### config.mk
export PLATFORM = asap7
export DESIGN_NAME = cm0_mtx_in_hold
export DESIGN_NICKNAME = d
export VERILOG_FILES = /design/src/rtl/cm0_mtx_in_hold.sv
export SDC_FILE = /design/constraint.sdc
export NUM_CORES = 1
export LEC_CHECK = 0
export BUFFER_PORTS_ARGS = -buffer_cell BUFx3_ASAP7_75t_R
export CAP_MARGIN = 20
export CORE_MARGIN = 1
export CORE_UTILIZATION = 47
export CORNER = WC
export DETAILED_ROUTE_END_ITERATION = 10
export PLACE_DENSITY_LB_ADDON = 0.1
export SLEW_MARGIN = 20
export SYNTH_ARGS = -nofsm -noshare
export SYNTH_HDL_FRONTEND = slang
export SYNTH_SLANG_ARGS = --single-unit
export TNS_END_PERCENT = 10
### constraint.sdc
# times in ps, capacitances in fF
create_clock -name HCLK -period 230 [get_ports HCLK]
set_input_delay 34.5 -clock HCLK [delete_from_list [all_inputs] [get_ports HCLK]]
set_output_delay 34.5 -clock HCLK [all_outputs]
set_load 10 [all_outputs]
### src/rtl/cm0_mtx_in_hold.sv
// Bus-matrix AHB-Lite input stage: holds address-phase controls while the output port is busy.
// Optional two-cycle ERROR response for unmapped addresses when CM0_MTX_IN_ERR_EN is defined.
module cm0_mtx_in_hold #(
  parameter int unsigned ADDR_WIDTH = 32
) (
  input  logic                  HCLK,
  input  logic                  HRESETn,
  input  logic                  HSELS,
  input  logic [ADDR_WIDTH-1:0] HADDRS,
  input  logic [1:0]            HTRANSS,
  input  logic                  HWRITES,
  input  logic [2:0]            HSIZES,
  input  logic [2:0]            HBURSTS,
  input  logic [3:0]            HPROTS,
  input  logic                  HMASTLOCKS,
  input  logic                  HREADYS,
  output logic                  HREADYOUTS,
  output logic                  HRESPS,
  input  logic                  sel_none,
  output logic                  req_port,
  input  logic                  grant,
  input  logic                  HREADYM,
  input  logic                  HRESPM,
  output logic                  HSELM,
  output logic [ADDR_WIDTH-1:0] HADDRM,
  output logic [1:0]            HTRANSM,
  output logic                  HWRITEM,
  output logic [2:0]            HSIZEM,
  output logic [2:0]            HBURSTM,
  output logic [3:0]            HPROTM,
  output logic                  HMASTLOCKM
);

  logic                  live_valid, load_en, accept;
  logic                  hold_valid_q, hold_valid_d;
  logic                  data_phase_q, data_phase_d;
  logic                  seen_q, seen_d;
  logic [ADDR_WIDTH-1:0] haddr_q;
  logic [1:0]            htrans_q;
  logic                  hwrite_q, hmastlock_q;
  logic [2:0]            hsize_q, hburst_q;
  logic [3:0]            hprot_q;
  logic                  err_ready, err_resp;

  assign live_valid = HSELS & HREADYS & HTRANSS[1] & ~sel_none;
  assign load_en    = HSELS & HREADYS;
  assign accept     = grant & HREADYM & (hold_valid_q | live_valid);

  always_comb begin
    hold_valid_d = hold_valid_q;
    if (hold_valid_q) begin
      if (grant & HREADYM) hold_valid_d = 1'b0;
    end else if (live_valid & ~(grant & HREADYM)) begin
      hold_valid_d = 1'b1;
    end

    data_phase_d = data_phase_q;
    if (accept)       data_phase_d = 1'b1;
    else if (HREADYM) data_phase_d = 1'b0;

    // Tracks whether the output slave saw the previous beat; lost with the grant.
    seen_d = seen_q;
    if (!grant)      seen_d = 1'b0;
    else if (accept) seen_d = 1'b1;
  end

  always_ff @(posedge HCLK or negedge HRESETn) begin
    if (!HRESETn) begin
      hold_valid_q <= 1'b0;
      data_phase_q <= 1'b0;
      seen_q       <= 1'b0;
      haddr_q      <= '0;
      htrans_q     <= '0;
      hwrite_q     <= 1'b0;
      hsize_q      <= '0;
      hburst_q     <= '0;
      hprot_q      <= '0;
      hmastlock_q  <= 1'b0;
    end else begin
      hold_valid_q <= hold_valid_d;
      data_phase_q <= data_phase_d;
      seen_q       <= seen_d;
      if (load_en) begin
        haddr_q     <= HADDRS;
        htrans_q    <= HTRANSS;
        hwrite_q    <= HWRITES;
        hsize_q     <= HSIZES;
        hburst_q    <= HBURSTS;
        hprot_q     <= HPROTS;
        hmastlock_q <= HMASTLOCKS;
      end
    end
  end

  always_comb begin
    if (hold_valid_q) begin
      HSELM      = 1'b1;
      HADDRM     = haddr_q;
      // A SEQ beat the slave never saw the start of must be restarted as NONSEQ.
      HTRANSM    = (htrans_q == 2'b11 && !seen_q) ? 2'b10 : htrans_q;
      HWRITEM    = hwrite_q;
      HSIZEM     = hsize_q;
      HBURSTM    = hburst_q;
      HPROTM     = hprot_q;
      HMASTLOCKM = hmastlock_q;
    end else begin
      HSELM      = HSELS & ~sel_none;
      HADDRM     = HADDRS;
      HTRANSM    = HTRANSS;
      HWRITEM    = HWRITES;
      HSIZEM     = HSIZES;
      HBURSTM    = HBURSTS;
      HPROTM     = HPROTS;
      HMASTLOCKM = HMASTLOCKS;
    end
  end

  // A locked master keeps its port requested across IDLE cycles.
  assign req_port = hold_valid_q | live_valid | (HSELS & HMASTLOCKS & ~sel_none);

  always_comb begin
    if (hold_valid_q)      HREADYOUTS = 1'b0;
    else if (data_phase_q) HREADYOUTS = HREADYM;
    else                   HREADYOUTS = err_ready;
    HRESPS = data_phase_q ? HRESPM : err_resp;
  end

`ifdef CM0_MTX_IN_ERR_EN
  typedef enum logic [1:0] {StIdle, StErr1, StErr2} err_state_e;

  err_state_e err_state_q;
  logic       err_ready_q, err_resp_q;
  logic       err_trig;

  assign err_trig = HSELS & HREADYS & HTRANSS[1] & sel_none;

  always_ff @(posedge HCLK or negedge HRESETn) begin
    if (!HRESETn) begin
      err_state_q <= StIdle;
      err_ready_q <= 1'b1;
      err_resp_q  <= 1'b0;
    end else begin
      unique case (err_state_q)
        StIdle: begin
          if (err_trig) begin
            err_state_q <= StErr1;
            err_ready_q <= 1'b0;
            err_resp_q  <= 1'b1;
          end
        end
        StErr1: begin
          err_state_q <= StErr2;
          err_ready_q <= 1'b1;
          err_resp_q  <= 1'b1;
        end
        StErr2: begin
          if (err_trig) begin
            err_state_q <= StErr1;
            err_ready_q <= 1'b0;
            err_resp_q  <= 1'b1;
          end else begin
            err_state_q <= StIdle;
            err_ready_q <= 1'b1;
            err_resp_q  <= 1'b0;
          end
        end
        default: begin
          err_state_q <= StIdle;
          err_ready_q <= 1'b1;
          err_resp_q  <= 1'b0;
        end
      endcase
    end
  end

  assign err_ready = err_ready_q;
  assign err_resp  = err_resp_q;
`else
  assign err_ready = 1'b1;
  assign err_resp  = 1'b0;
`endif

endmodule

; ---- After elaboration in Yosys (flattened, before gate mapping)
; Index checks and enable logic that the tools add are counted.
[word_totals]
regBits = 49
latch_bits = 0
ramBits = 0
rom_bits = 0
in_bits = 54
out_inout_bits = 50
word_cells = 47
memories = 0
[op_classes]
addsub = 0
multipliers = 0
div_mod_pow = 0
n_lt_le_gt_ge = 0
eq_ne = 2
shifts = 0
mux = 19
n_bitwise = 13
reduce_logical = 3
[op_table]
columns = cell, n
row1 = $mux W32, 1
row2 = $mux W1, 13
row3 = $and A1 B1 Y1, 9
row4 = $mux W3, 2
row5 = $mux W2, 2
row6 = $mux W4, 1
row7 = $eq A2 B2 Y1 const B, 1
row8 = $ne A2 B1 Y1 const B, 1
row9 = $not A1 Y1, 2
row10 = $or A1 B1 Y1, 2
row11 = $reduce_bool A2 Y1, 1
row12 = $logic_and A1 B1 Y1, 1
row13 = $logic_not A1 Y1, 1

; ---- Longest topological paths before layout
; Gate-level depths: netlist (run 1).
[depth]
word_depth = 7
depth_mapped = 4
mapped_depth_nobuf = 3

; ---- Worst setup path before layout (run 1)
; OpenSTA, ideal clock, no wires.
[synth_path]
kind = reg2out
from = register hold_valid_q
to = output HADDRM[24]
arrival_time_ps = 287.0
required_ps = 195.5
path_slack_ps = -91.5
path_stages_with_launch = 5
path_buffers = 2
cell_sequence = DFFASRHQNx1 -> BUFx3 -> BUFx6f -> NOR2x1 -> AO21x1
[synth_between]
elab_chain_cells = 1
[synth_rtl]
columns = element, line_no
row1 = "start, declared", 35  ; logic hold_valid_q, hold_valid_d;
row2 = "start signal, assigned", 80  ; hold_valid_q <= hold_valid_d;
row3 = $mux W32, 96  ; if (hold_valid_q) begin
row4 = "end, declared", 25  ; output logic [ADDR_WIDTH-1:0] HADDRM,
; Every way passes these cells.

; ---- Final worst setup path (run 1)
[layout_path]
from = register hold_valid_q
to = output HTRANSM[0]
[layout_between]
elab_chain_cells = 1
[layout_rtl]
columns = element, line_no
row1 = $mux W2, 96
row2 = "end, declared", 26  ; output logic [1:0] HTRANSM,
; Every way passes these cells.

==> results.json, run 1 <==
{
  "initial_core_util": 0.485,
  "fin_tns_setup_ps": -8881,
  "area_growth_syn_to_layout_pct": 73.0,
  "place_hpwl_um": 665,
  "p_int_mw": 0.387,
  "synth_cell_types": 20,
  "htreeDepth": 2,
  "synth-xor-area-share": 0,
  "startpoint_type": "flip-flop",
  "hp-class": "primary input to flip-flop",
  "p_sw_mw": 0.260,
  "num_rows": 33,
  "irDropWorstVdd_mv": 3.18,
  "critPathRequiredTime_ps": 196,
  "slew_headroom": 0.265,
  "grtUsageTotal": 0.101,
  "crit_end": "HTRANSM[0]",
  "rr_endpoint": "data_phase_q",
  "min_period_ps": 418,
  "port-buffer-count": 103,
  "clkLatencyLatePin_ps": 86,
  "dr.pass1.iters": 2,
  "yosysTopAreaCellShare": 0.474,
  "setup_ws_ps": -188,
  "most-common-layout-cells": "BUFx2 (153), NOR2x1 (88), BUFx6f (57)",
  "clockBufferDepth": 2,
  "synth_area_um2": 39.2,
  "syn_area_per_cell_um2": 0.142,
  "place_area_um2": 56.4,
  "finalCritPeriodShare": 1.82,
  "cp_max_fo": 6,
  "root_buffer": "BUFx2",
  "synth_comb_area_leader": "compound AO/OA/AOI/OAI gates",
  "violations": "negative setup slack",
  "worstSetupPathType": "flip-flop to primary output",
  "fmax_mhz": 2390,
  "synth_simple_gate_area_frac": 0.224,
  "r2r_setup_slack_ps": -50,
  "reg2reg_depth": 4,
  "yosysTopAreaCell": "DFFASRHQNx1",
  "cts_tree": "done",
  "synth_seq_area_share": 0.474,
  "grt_pass1_wl_um": 1660,
  "routed_wl_um": 1020,
  "gp_congestion": 0.524,
  "pwr-share-clk": 0.153,
  "status": "finished with violations",
  "final_cell_count_no_fill": 648,
  "diodes": 0,
  "power.density_mw_per_mm2": 9560,
  "die_area_um2": 124,
  "grt_overflow": 0,
  "vias": 3737,
  "r2r-start": "hold_valid_q",
  "io_pins": 104,
  "power_leakage_nw": 798,
  "layout_commonest_cell": "BUFx2",
  "syn_inst": 276,
  "drive_gt1_frac": 0.591,
  "cts_buffers": 5,
  "nNetsFinal": 635,
  "grt_max_degree": 50,
  "clkTransAtPathRegs_ps": 68,
  "final_cell_area_um2": 67.8,
  "ys_seq_elements": 49,
  "final_core_util": 0.838,
  "final-hold-violation-count": 0,
  "setup.worst_path.start": "hold_valid_q",
  "critPathArrivalTime_ps": 383,
  "die_w_um": 11.1,
  "synth_fa_ha_area_frac": 0,
  "place_inst": 542,
  "max_slew.worst_pin.slew_ps": 235,
  "n_fill_cell": 335,
  "p_seq_frac": 0.316,
  "synth_compound_area_frac": 0.233,
  "ys_warn_count": 1,
  "ant_nets": 0,
  "vias_per_cell": 5.77,
  "die_y_um": 11.1,
  "fp.coreArea_um2": 80.8,
  "end_kind": "primary output",
  "post_drt_wl_per_cell_um": 1.58,
  "power_frac_comb": 0.532,
  "grt_pass1_vias": 3791,
  "drc": 0,
  "skew_ps": 0.416,
  "swShare": 0.402,
  "drt_iter0_markers": 60,
  "synth.area.top_cells": "DFFASRHQNx1 (47%), NOR2x1 (20%), AO21x1 (19%), BUFx6f (2.6%), AO21x2 (2.3%)",
  "clock_sinks": 49,
  "setup_viol": 53,
  "slew_viol_final": 0,
  "rsz0062_at_grt": "true",
  "maxCapViolCount": 0,
  "p_total_mw": 0.648
}
synthesized netlist by cell type (all sizes together):
cell       count
NOR2          88
INV            7
OA21           5
AND4           1
BUF           19
OA211          1
AND3           2
OR2            2
DFFASRHQN     49
AO21          93
OAI21          2
AND2           3
TIEHI          1
NAND2          3
cells by family after synthesis:
group,Yosys count
AO/OA/AOI/OAI,101
AND/OR/NAND/NOR,99
flip-flops,49
buffers and inverters,26
other,1
stage by stage:
step                hold WS, ps  worst slack (ps)
finish                     6.18              -188
global route              0.126              -201
CTS                        2.08              -189
detailed placement         70.3             -87.8
global placement           69.9             -85.3
floorplan                  6.25             -57.8
cell type report:
| class | instances | area (µm²) | area share |
|---|---|---|---|
| Clock buffer | 6 | 0.569 | 0.00839 |
| Clock inverter | 2 | 0.146 | 0.00215 |
| Inverter | 7 | 0.350 | 0.00516 |
| Multi-Input combinational cell | 200 | 18.5 | 0.274 |
| Sequential cell | 49 | 18.6 | 0.274 |
| Tap cell | 66 | 1.92 | 0.0284 |
| Tie cell | 49 | 2.14 | 0.0316 |
| Timing Repair Buffer | 269 | 25.5 | 0.377 |
power by group through the flow:
| stage | Sequential [mW] | Combinational, mW | Clock, mW |
|---|---|---|---|
| finish | 0.204 | 0.345 | 0.0988 |
| global route | 0.206 | 0.355 | 0.106 |
| CTS | 0.204 | 0.337 | 0.0998 |
| detailed placement | 0.208 | 0.289 | 0 |
| global placement | 0.208 | 0.286 | 0 |
| floorplan | 0.210 | 0.195 | 0 |
metal layers:
metal / GRT usage / routed length, µm / up-vias
M2: 0.188 / 323 / 1987
M5: 0.0346 / 52 / 0
M6: 0 / 0 / 0
M1: - / - / 1467
M4: 0.0349 / 91 / 62
M3: 0.233 / 556 / 221
M7: 0 / 0 / -
sequential cells by signal, indices dropped and copies added (netlist names):
name	count
haddr_q	32
htrans_q	2
hold_valid_q	1
data_phase_q	1
hmastlock_q	1
hwrite_q	1
seen_q	1
hburst_q	3
hprot_q	4
hsize_q	3
timing repair:
action	CTS	global route
hold buffers	96	1
gates resized for setup	91	16
setup buffers	1	0
hold endpoints to repair	97	3
pin swaps	1	0
endpoints found under the setup margin	53	53
worst min-delay path by stage:
stage              start      endpoint  depth (start not counted)  slack (ps)
2_1_floorplan    HRESETn  data_phase_q                          0           6
3_3_place_gp   HADDRS[3]    haddr_q[3]                          2          70
3_5_place_dp   HADDRS[8]    haddr_q[8]                          2          70
4_1_cts            HSELS  hold_valid_q                          3           2
5_1_grt          HREADYS   htrans_q[1]                          4         0.1
6_report         HREADYS   htrans_q[1]                          4           6
worst max-delay path, stage by stage, from the launching register on:
cell         delay [ps]
DFFASRHQNx1         112
BUFx6f               42
INVx3                12
OA211x2              51
AO21x2               43
BUFx6f               36
Power figures use the tool's default switching activity.
==> run 2: changes to the inputs <==
==> config.mk (replaced) <==
export PLATFORM = asap7
export DESIGN_NAME = cm0_mtx_in_hold
export DESIGN_NICKNAME = d
export VERILOG_FILES = /design/src/rtl/cm0_mtx_in_hold.sv
export SDC_FILE = /design/constraint.sdc
export NUM_CORES = 1
export LEC_CHECK = 0
export CAP_MARGIN = 20
export CORE_MARGIN = 1
export CORE_UTILIZATION = 57
export CORNER = WC
export DETAILED_ROUTE_END_ITERATION = 10
export DONT_BUFFER_PORTS = 1
export PLACE_DENSITY_LB_ADDON = 0.1
export SLEW_MARGIN = 20
export SYNTH_ARGS = -nofsm -noshare
export SYNTH_HDL_FRONTEND = slang
export SYNTH_SLANG_ARGS = --single-unit
==> run 2 against run 1 <==
The flow still finishes with violations (negative setup slack); critical path depth decreased by 1; setup slack improved by 7.6 ps; utilization increased by 0.89 points.
==> results.json, run 2 (synthesis results as in run 1) <==
{
  "status": "finished with violations",
  "violations": "negative setup slack",
  "cts_tree": "done",
  "critPathRequiredTime_ps": 196,
  "post_drt_wl_per_cell_um": 1.82,
  "drc": 0,
  "fp.coreArea_um2": 66.9,
  "clkTransAtPathRegs_ps": 64,
  "drive_gt1_frac": 0.522,
  "grtUsageTotal": 0.102,
  "maxCapViolCount": 0,
  "min_period_ps": 410,
  "p_int_mw": 0.326,
  "die_w_um": 10.3,
  "htreeDepth": 2,
  "place_hpwl_um": 544,
  "cts_buffers": 5,
  "grt_pass1_wl_um": 1430,
  "setup_viol": 53,
  "vias_per_cell": 6.24,
  "power.density_mw_per_mm2": 10000,
  "die_y_um": 10.3,
  "clock_sinks": 49,
  "irDropWorstVdd_mv": 3.46,
  "grt_overflow": 0,
  "power_leakage_nw": 595,
  "slew_viol_final": 0,
  "end_kind": "primary output",
  "p_sw_mw": 0.242,
  "top_regs": "haddr_q: 32 flops, hprot_q: 4 flops",
  "grt_pass1_vias": 3090,
  "hp-class": "primary input to flip-flop",
  "final_core_util": 0.847,
  "pwr-share-clk": 0.159,
  "rsz0062_at_grt": "true",
  "min-delay-start": "HREADYM",
  "port-buffer-count": 0,
  "fmax_mhz": 2440,
  "final_cell_count_no_fill": 550,
  "final-hold-violation-count": 0,
  "area_growth_syn_to_layout_pct": 44.7,
  "max_slew.worst_pin.slew_ps": 104,
  "clkLatencyLatePin_ps": 83,
  "vias": 3432,
  "skew_ps": 0.308,
  "io_pins": 104,
  "swShare": 0.426,
  "gp_congestion": 0.527,
  "routed_wl_um": 1000,
  "power_frac_comb": 0.473,
  "layout_commonest_cell": "BUFx2",
  "most-common-layout-cells": "BUFx2 (161), NOR2x1 (85), AO21x2 (56)",
  "ant_nets": 0,
  "diodes": 0,
  "setup_ws_ps": -180,
  "startpoint_type": "flip-flop",
  "largest_reg_flops": 32,
  "r2r-start": "hold_valid_q",
  "dr.pass1.iters": 4,
  "num_rows": 30,
  "nNetsFinal": 544,
  "whs_ps": 9.62,
  "cp_max_fo": 13,
  "grt_max_degree": 50,
  "place_inst": 391,
  "p_seq_frac": 0.368,
  "finalCritPeriodShare": 1.78,
  "setup.worst_path.start": "hold_valid_q",
  "fin_tns_setup_ps": -8569,
  "regMostFlops": "haddr_q",
  "worstSetupPathType": "flip-flop to primary output",
  "initial_core_util": 0.585,
  "drt_iter0_markers": 148,
  "die_area_um2": 106,
  "root_buffer": "BUFx2",
  "slew_headroom": 0.675,
  "clockBufferDepth": 2,
  "p_total_mw": 0.568,
  "critPathArrivalTime_ps": 376
}
==> run 2: cell types whose count changed in the layout (fill, tap and decap cells not counted), moves of 2 or more <==
cell     previous run  this run
BUFx3              56         5
BUFx6f             57        15
BUFx2             153       161
BUFx12f             4         0
BUFx4f              4         1
BUFx8               0         3
NOR2x1             88        85
NOR2x2              0         3
AO21x1             39        37
AO21x2             54        56
INVx3               3         1
==> run 2: through the flow <==
stage	cell area (µm²)	setup slack (ps)
floorplan	42.1	-57.8
global placement	44.4	-72.9
detailed placement	44.4	-76.1
CTS	52.9	-179
global route	56.7	-191
finish	56.7	-180
==> run 2: metal layers <==
layer | vias up | part of all wire | wire length, µm | track usage
M6 | 0 | 0 | 0 | 0
M4 | 67 | 0.12 | 119 | 0.0468
M7 | - | 0 | 0 | 0
M3 | 291 | 0.52 | 523 | 0.204
M5 | 0 | 0.059 | 59 | 0.0393
M1 | 1284 | - | - | -
M2 | 1790 | 0.30 | 298 | 0.211
==> run 2: worst paths after layout <==
check | end | slack, ps | cells past startpoint
worst max-delay path | HADDRM[7] | -180 | 4
worst min-delay path | data_phase_q | 10 | 4
max in group asynchronous | haddr_q[19] | 160 | 4
min in group asynchronous | haddr_q[8] | 24 | 4
worst max register to register | data_phase_q | -55 | 4
worst min register to register | htrans_q[0] | 131 | 3
==> run 2: layout make-up <==
type	count	area [µm²]
Clock buffer	7	0.612
Fill cell	275	10.2
Inverter	7	0.335
Multi-Input combinational cell	200	18.9
Sequential cell	49	18.6
Tap cell	60	1.75
Tie cell	49	2.14
Timing Repair Buffer	178	14.4
==> run 2: critical path, stage by stage (launching register included) <==
cell         delay (ps)
DFFASRHQNx1         113
BUFx6f               47
BUFx6f               40
NOR2x1               20
AO21x2               69
==> run 2: what timing repair did <==
item / in CTS / in global routing
endpoints found under the setup margin: 53 / 53
setup buffers: 1 / 2
hold buffers: 102 / 47
hold endpoints to repair: 98 / 50
cloned: 0 / 0
pin swaps: 1 / 3
==> run 2: power groups by stage <==
stage / Clock (mW) / Sequential, mW / Combinational, mW
after floorplan: 0 / 0.210 / 0.195
after global placement: 0 / 0.211 / 0.207
after detailed placement: 0 / 0.212 / 0.208
after CTS: 0.0912 / 0.208 / 0.253
after global routing: 0.0960 / 0.211 / 0.277
final: 0.0904 / 0.209 / 0.268
==> run 3: changes to the inputs <==
--- a/config.mk
+++ b/config.mk
@@ -7,7 +7,7 @@
 export LEC_CHECK = 0
 export CAP_MARGIN = 20
 export CORE_MARGIN = 1
-export CORE_UTILIZATION = 57
+export CORE_UTILIZATION = 65
 export CORNER = WC
 export DETAILED_ROUTE_END_ITERATION = 10
 export DONT_BUFFER_PORTS = 1
==> constraint.sdc (replaced) <==
# times in ps, capacitances in fF
create_clock -name HCLK -period 521 [get_ports HCLK]
set_input_delay 78.15 -clock HCLK [delete_from_list [all_inputs] [get_ports HCLK]]
set_output_delay 78.15 -clock HCLK [all_outputs]
set_load 10 [all_outputs]
==> run 3 against run 2 <==
The flow now finishes without violations; wire length fell by 24%; sequential share of layout area rose by 7.4 points; non-clock buffer count fell by 117; critical path depth fell by 1; global-route usage fell by 0.45 points; utilization fell by 5.4 points; setup slack improved by 180 ps; total power fell by 59%; via count fell by 16%; count of clock-buffer cells in the layout rose by 1; cell area fell by 18%; critical path type unchanged.
==> results.json, run 3 (synthesis results as in run 1) <==
{
  "fin_tns_setup_ps": 0,
  "maxCapViolCount": 0,
  "vias": 2868,
  "fmax_mhz": 1930,
  "clock_sinks": 49,
  "min_period_ps": 519,
  "grt_max_degree": 90,
  "post_cts.repair.setup_buffers": 0,
  "slew_headroom": 0.216,
  "critPathArrivalTime_ps": 441,
  "clkLatencyLatePin_ps": 82,
  "routed_wl_um": 759,
  "htreeDepth": 2,
  "rsz0062_at_grt": "true",
  "io_pins": 104,
  "critPathRequiredTime_ps": 443,
  "dr_wl_m4_um": 102,
  "cts_buffers": 5,
  "root_buffer": "BUFx2",
  "layout_commonest_cell": "NOR2x1",
  "vias_per_cell": 6.67,
  "worstSetupPathType": "flip-flop to primary output",
  "crit_end": "HADDRM[18]",
  "ant_nets": 0,
  "skew_ps": 1.27,
  "power.density_mw_per_mm2": 5090,
  "grt_pass1_wl_um": 1220,
  "final-hold-violation-count": 0,
  "top_regs": "haddr_q: 32 flops, hprot_q: 4 flops",
  "startpoint_type": "flip-flop",
  "setup.worst_path.start": "hold_valid_q",
  "gp_congestion": 0.544,
  "place_hpwl_um": 511,
  "reg2reg_depth": 3,
  "dr.pass1.iters": 4,
  "clkTransAtPathRegs_ps": 63,
  "setup_viol": 0,
  "grt_overflow": 0,
  "hp-class": "primary input to flip-flop",
  "finalCritPeriodShare": 0.997,
  "die_area_um2": 95.3,
  "place_area_um2": 41.5,
  "initial_core_util": 0.671,
  "drive_gt1_frac": 0.238,
  "irDropWorstVdd_mv": 1.44,
  "diodes": 0,
  "area_growth_syn_to_layout_pct": 18.2,
  "cts_tree": "done",
  "slowest_delay_ps": 111,
  "routed-wl-m3_um": 361,
  "crit_slowest_cell": "DFFASRHQNx1",
  "drt_iter0_markers": 81,
  "post_drt_wl_per_cell_um": 1.77,
  "num_rows": 28,
  "clockBufferDepth": 2,
  "final_cell_area_um2": 46.3,
  "r2r_setup_slack_ps": 228,
  "grt_pass1_vias": 2656,
  "rr_endpoint": "seen_q",
  "fp.coreArea_um2": 58.4,
  "die_y_um": 9.76,
  "die_w_um": 9.76,
  "wl_m2_um": 237,
  "largest_reg_flops": 32,
  "max_slew.worst_pin.slew_ps": 251,
  "port-buffer-count": 0,
  "nNetsFinal": 427,
  "regMostFlops": "haddr_q",
  "grtUsageTotal": 0.0975,
  "r2r-start": "hold_valid_q",
  "status": "finished, final reports clean",
  "most-common-layout-cells": "NOR2x1 (88), AO21x1 (84), BUFx2 (58)",
  "slew_viol_final": 0,
  "power_leakage_nw": 413,
  "path_cells": "BUFx5 -> NOR2x1 -> AO21x1",
  "drc": 0,
  "end_kind": "primary output",
  "cp_max_fo": 51
}
run 3: cell count changes in the layout (fill, tap and decap cells not counted), moves of 3 or more:
cell    change
BUFx5       +7
NOR2x1      +3
BUFx6f     -14
NOR2x2      -3
BUFx3       -5
BUFx2     -103
AO21x2     -47
AO21x1     +47
run 3: layout make-up:
| type | instances | area (µm²) |
|---|---|---|
| inverters | 7 | 0.306 |
| well taps | 56 | 1.63 |
| flip-flops and latches | 49 | 18.6 |
| fillers | 302 | 12.1 |
| multi-input cells | 200 | 17.9 |
| clock buffers | 8 | 0.919 |
| repair buffers | 61 | 4.83 |
| tie cells | 49 | 2.14 |
run 3: where the power goes:
part	switching [mW]	internal, mW	total (mW)
logic	0.0638	0.0288	0.0929
clock network	0.0264	0.0242	0.0506
registers	0.00979	0.0820	0.0919
run 3: per-layer routing:
layer / up-vias / global-route usage / share of wire
M1: 1051 / - / -
M2: 1520 / 0.198 / 0.31
M3: 237 / 0.188 / 0.48
M4: 60 / 0.0527 / 0.13
M5: 0 / 0.0422 / 0.076
M6: 0 / 0 / 0
M7: - / 0 / 0
run 3: critical path, delay by kind of cell (launching register included):
| family | cells | cell delay (ps) |
|---|---|---|
| flip-flops | 1 | 111 |
| AO/OA/AOI/OAI | 1 | 88 |
| buffers and inverters | 1 | 87 |
| AND/OR/NAND/NOR | 1 | 45 |
run 3: worst min-delay path by stage:
stage | startpoint | endpoint | slack, ps | cells after the start
finish | HREADYM | data_phase_q | 9 | 2
global route | HREADYM | data_phase_q | 1 | 2
CTS | HREADYS | htrans_q[1] | 0.3 | 2
detailed placement | HRESETn | haddr_q[12] | 51 | 0
global placement | HRESETn | haddr_q[14] | 51 | 0
floorplan | HRESETn | data_phase_q | 50 | 0
run 3: repair_timing:
action / CTS / global route
endpoints found under the setup margin: 0 / 23
hold endpoints to repair: 95 / 2
hold buffers: 48 / 4
run 3: through the flow:
step | hold WS (ps) | total power [mW] | instances | utilization | worst slack (ps)
final | 8.73 | 0.235 | 430 | 0.793 | 1.79
after global routing | 1.23 | 0.242 | 430 | 0.793 | -9.13
after CTS | 0.292 | 0.235 | 426 | 0.788 | 13.9
after detailed placement | 51.0 | 0.179 | 370 | 0.711 | 115
after global placement | 50.9 | 0.178 | 370 | 0.711 | 121
after floorplan | 49.9 | 0.176 | 324 | - | 156
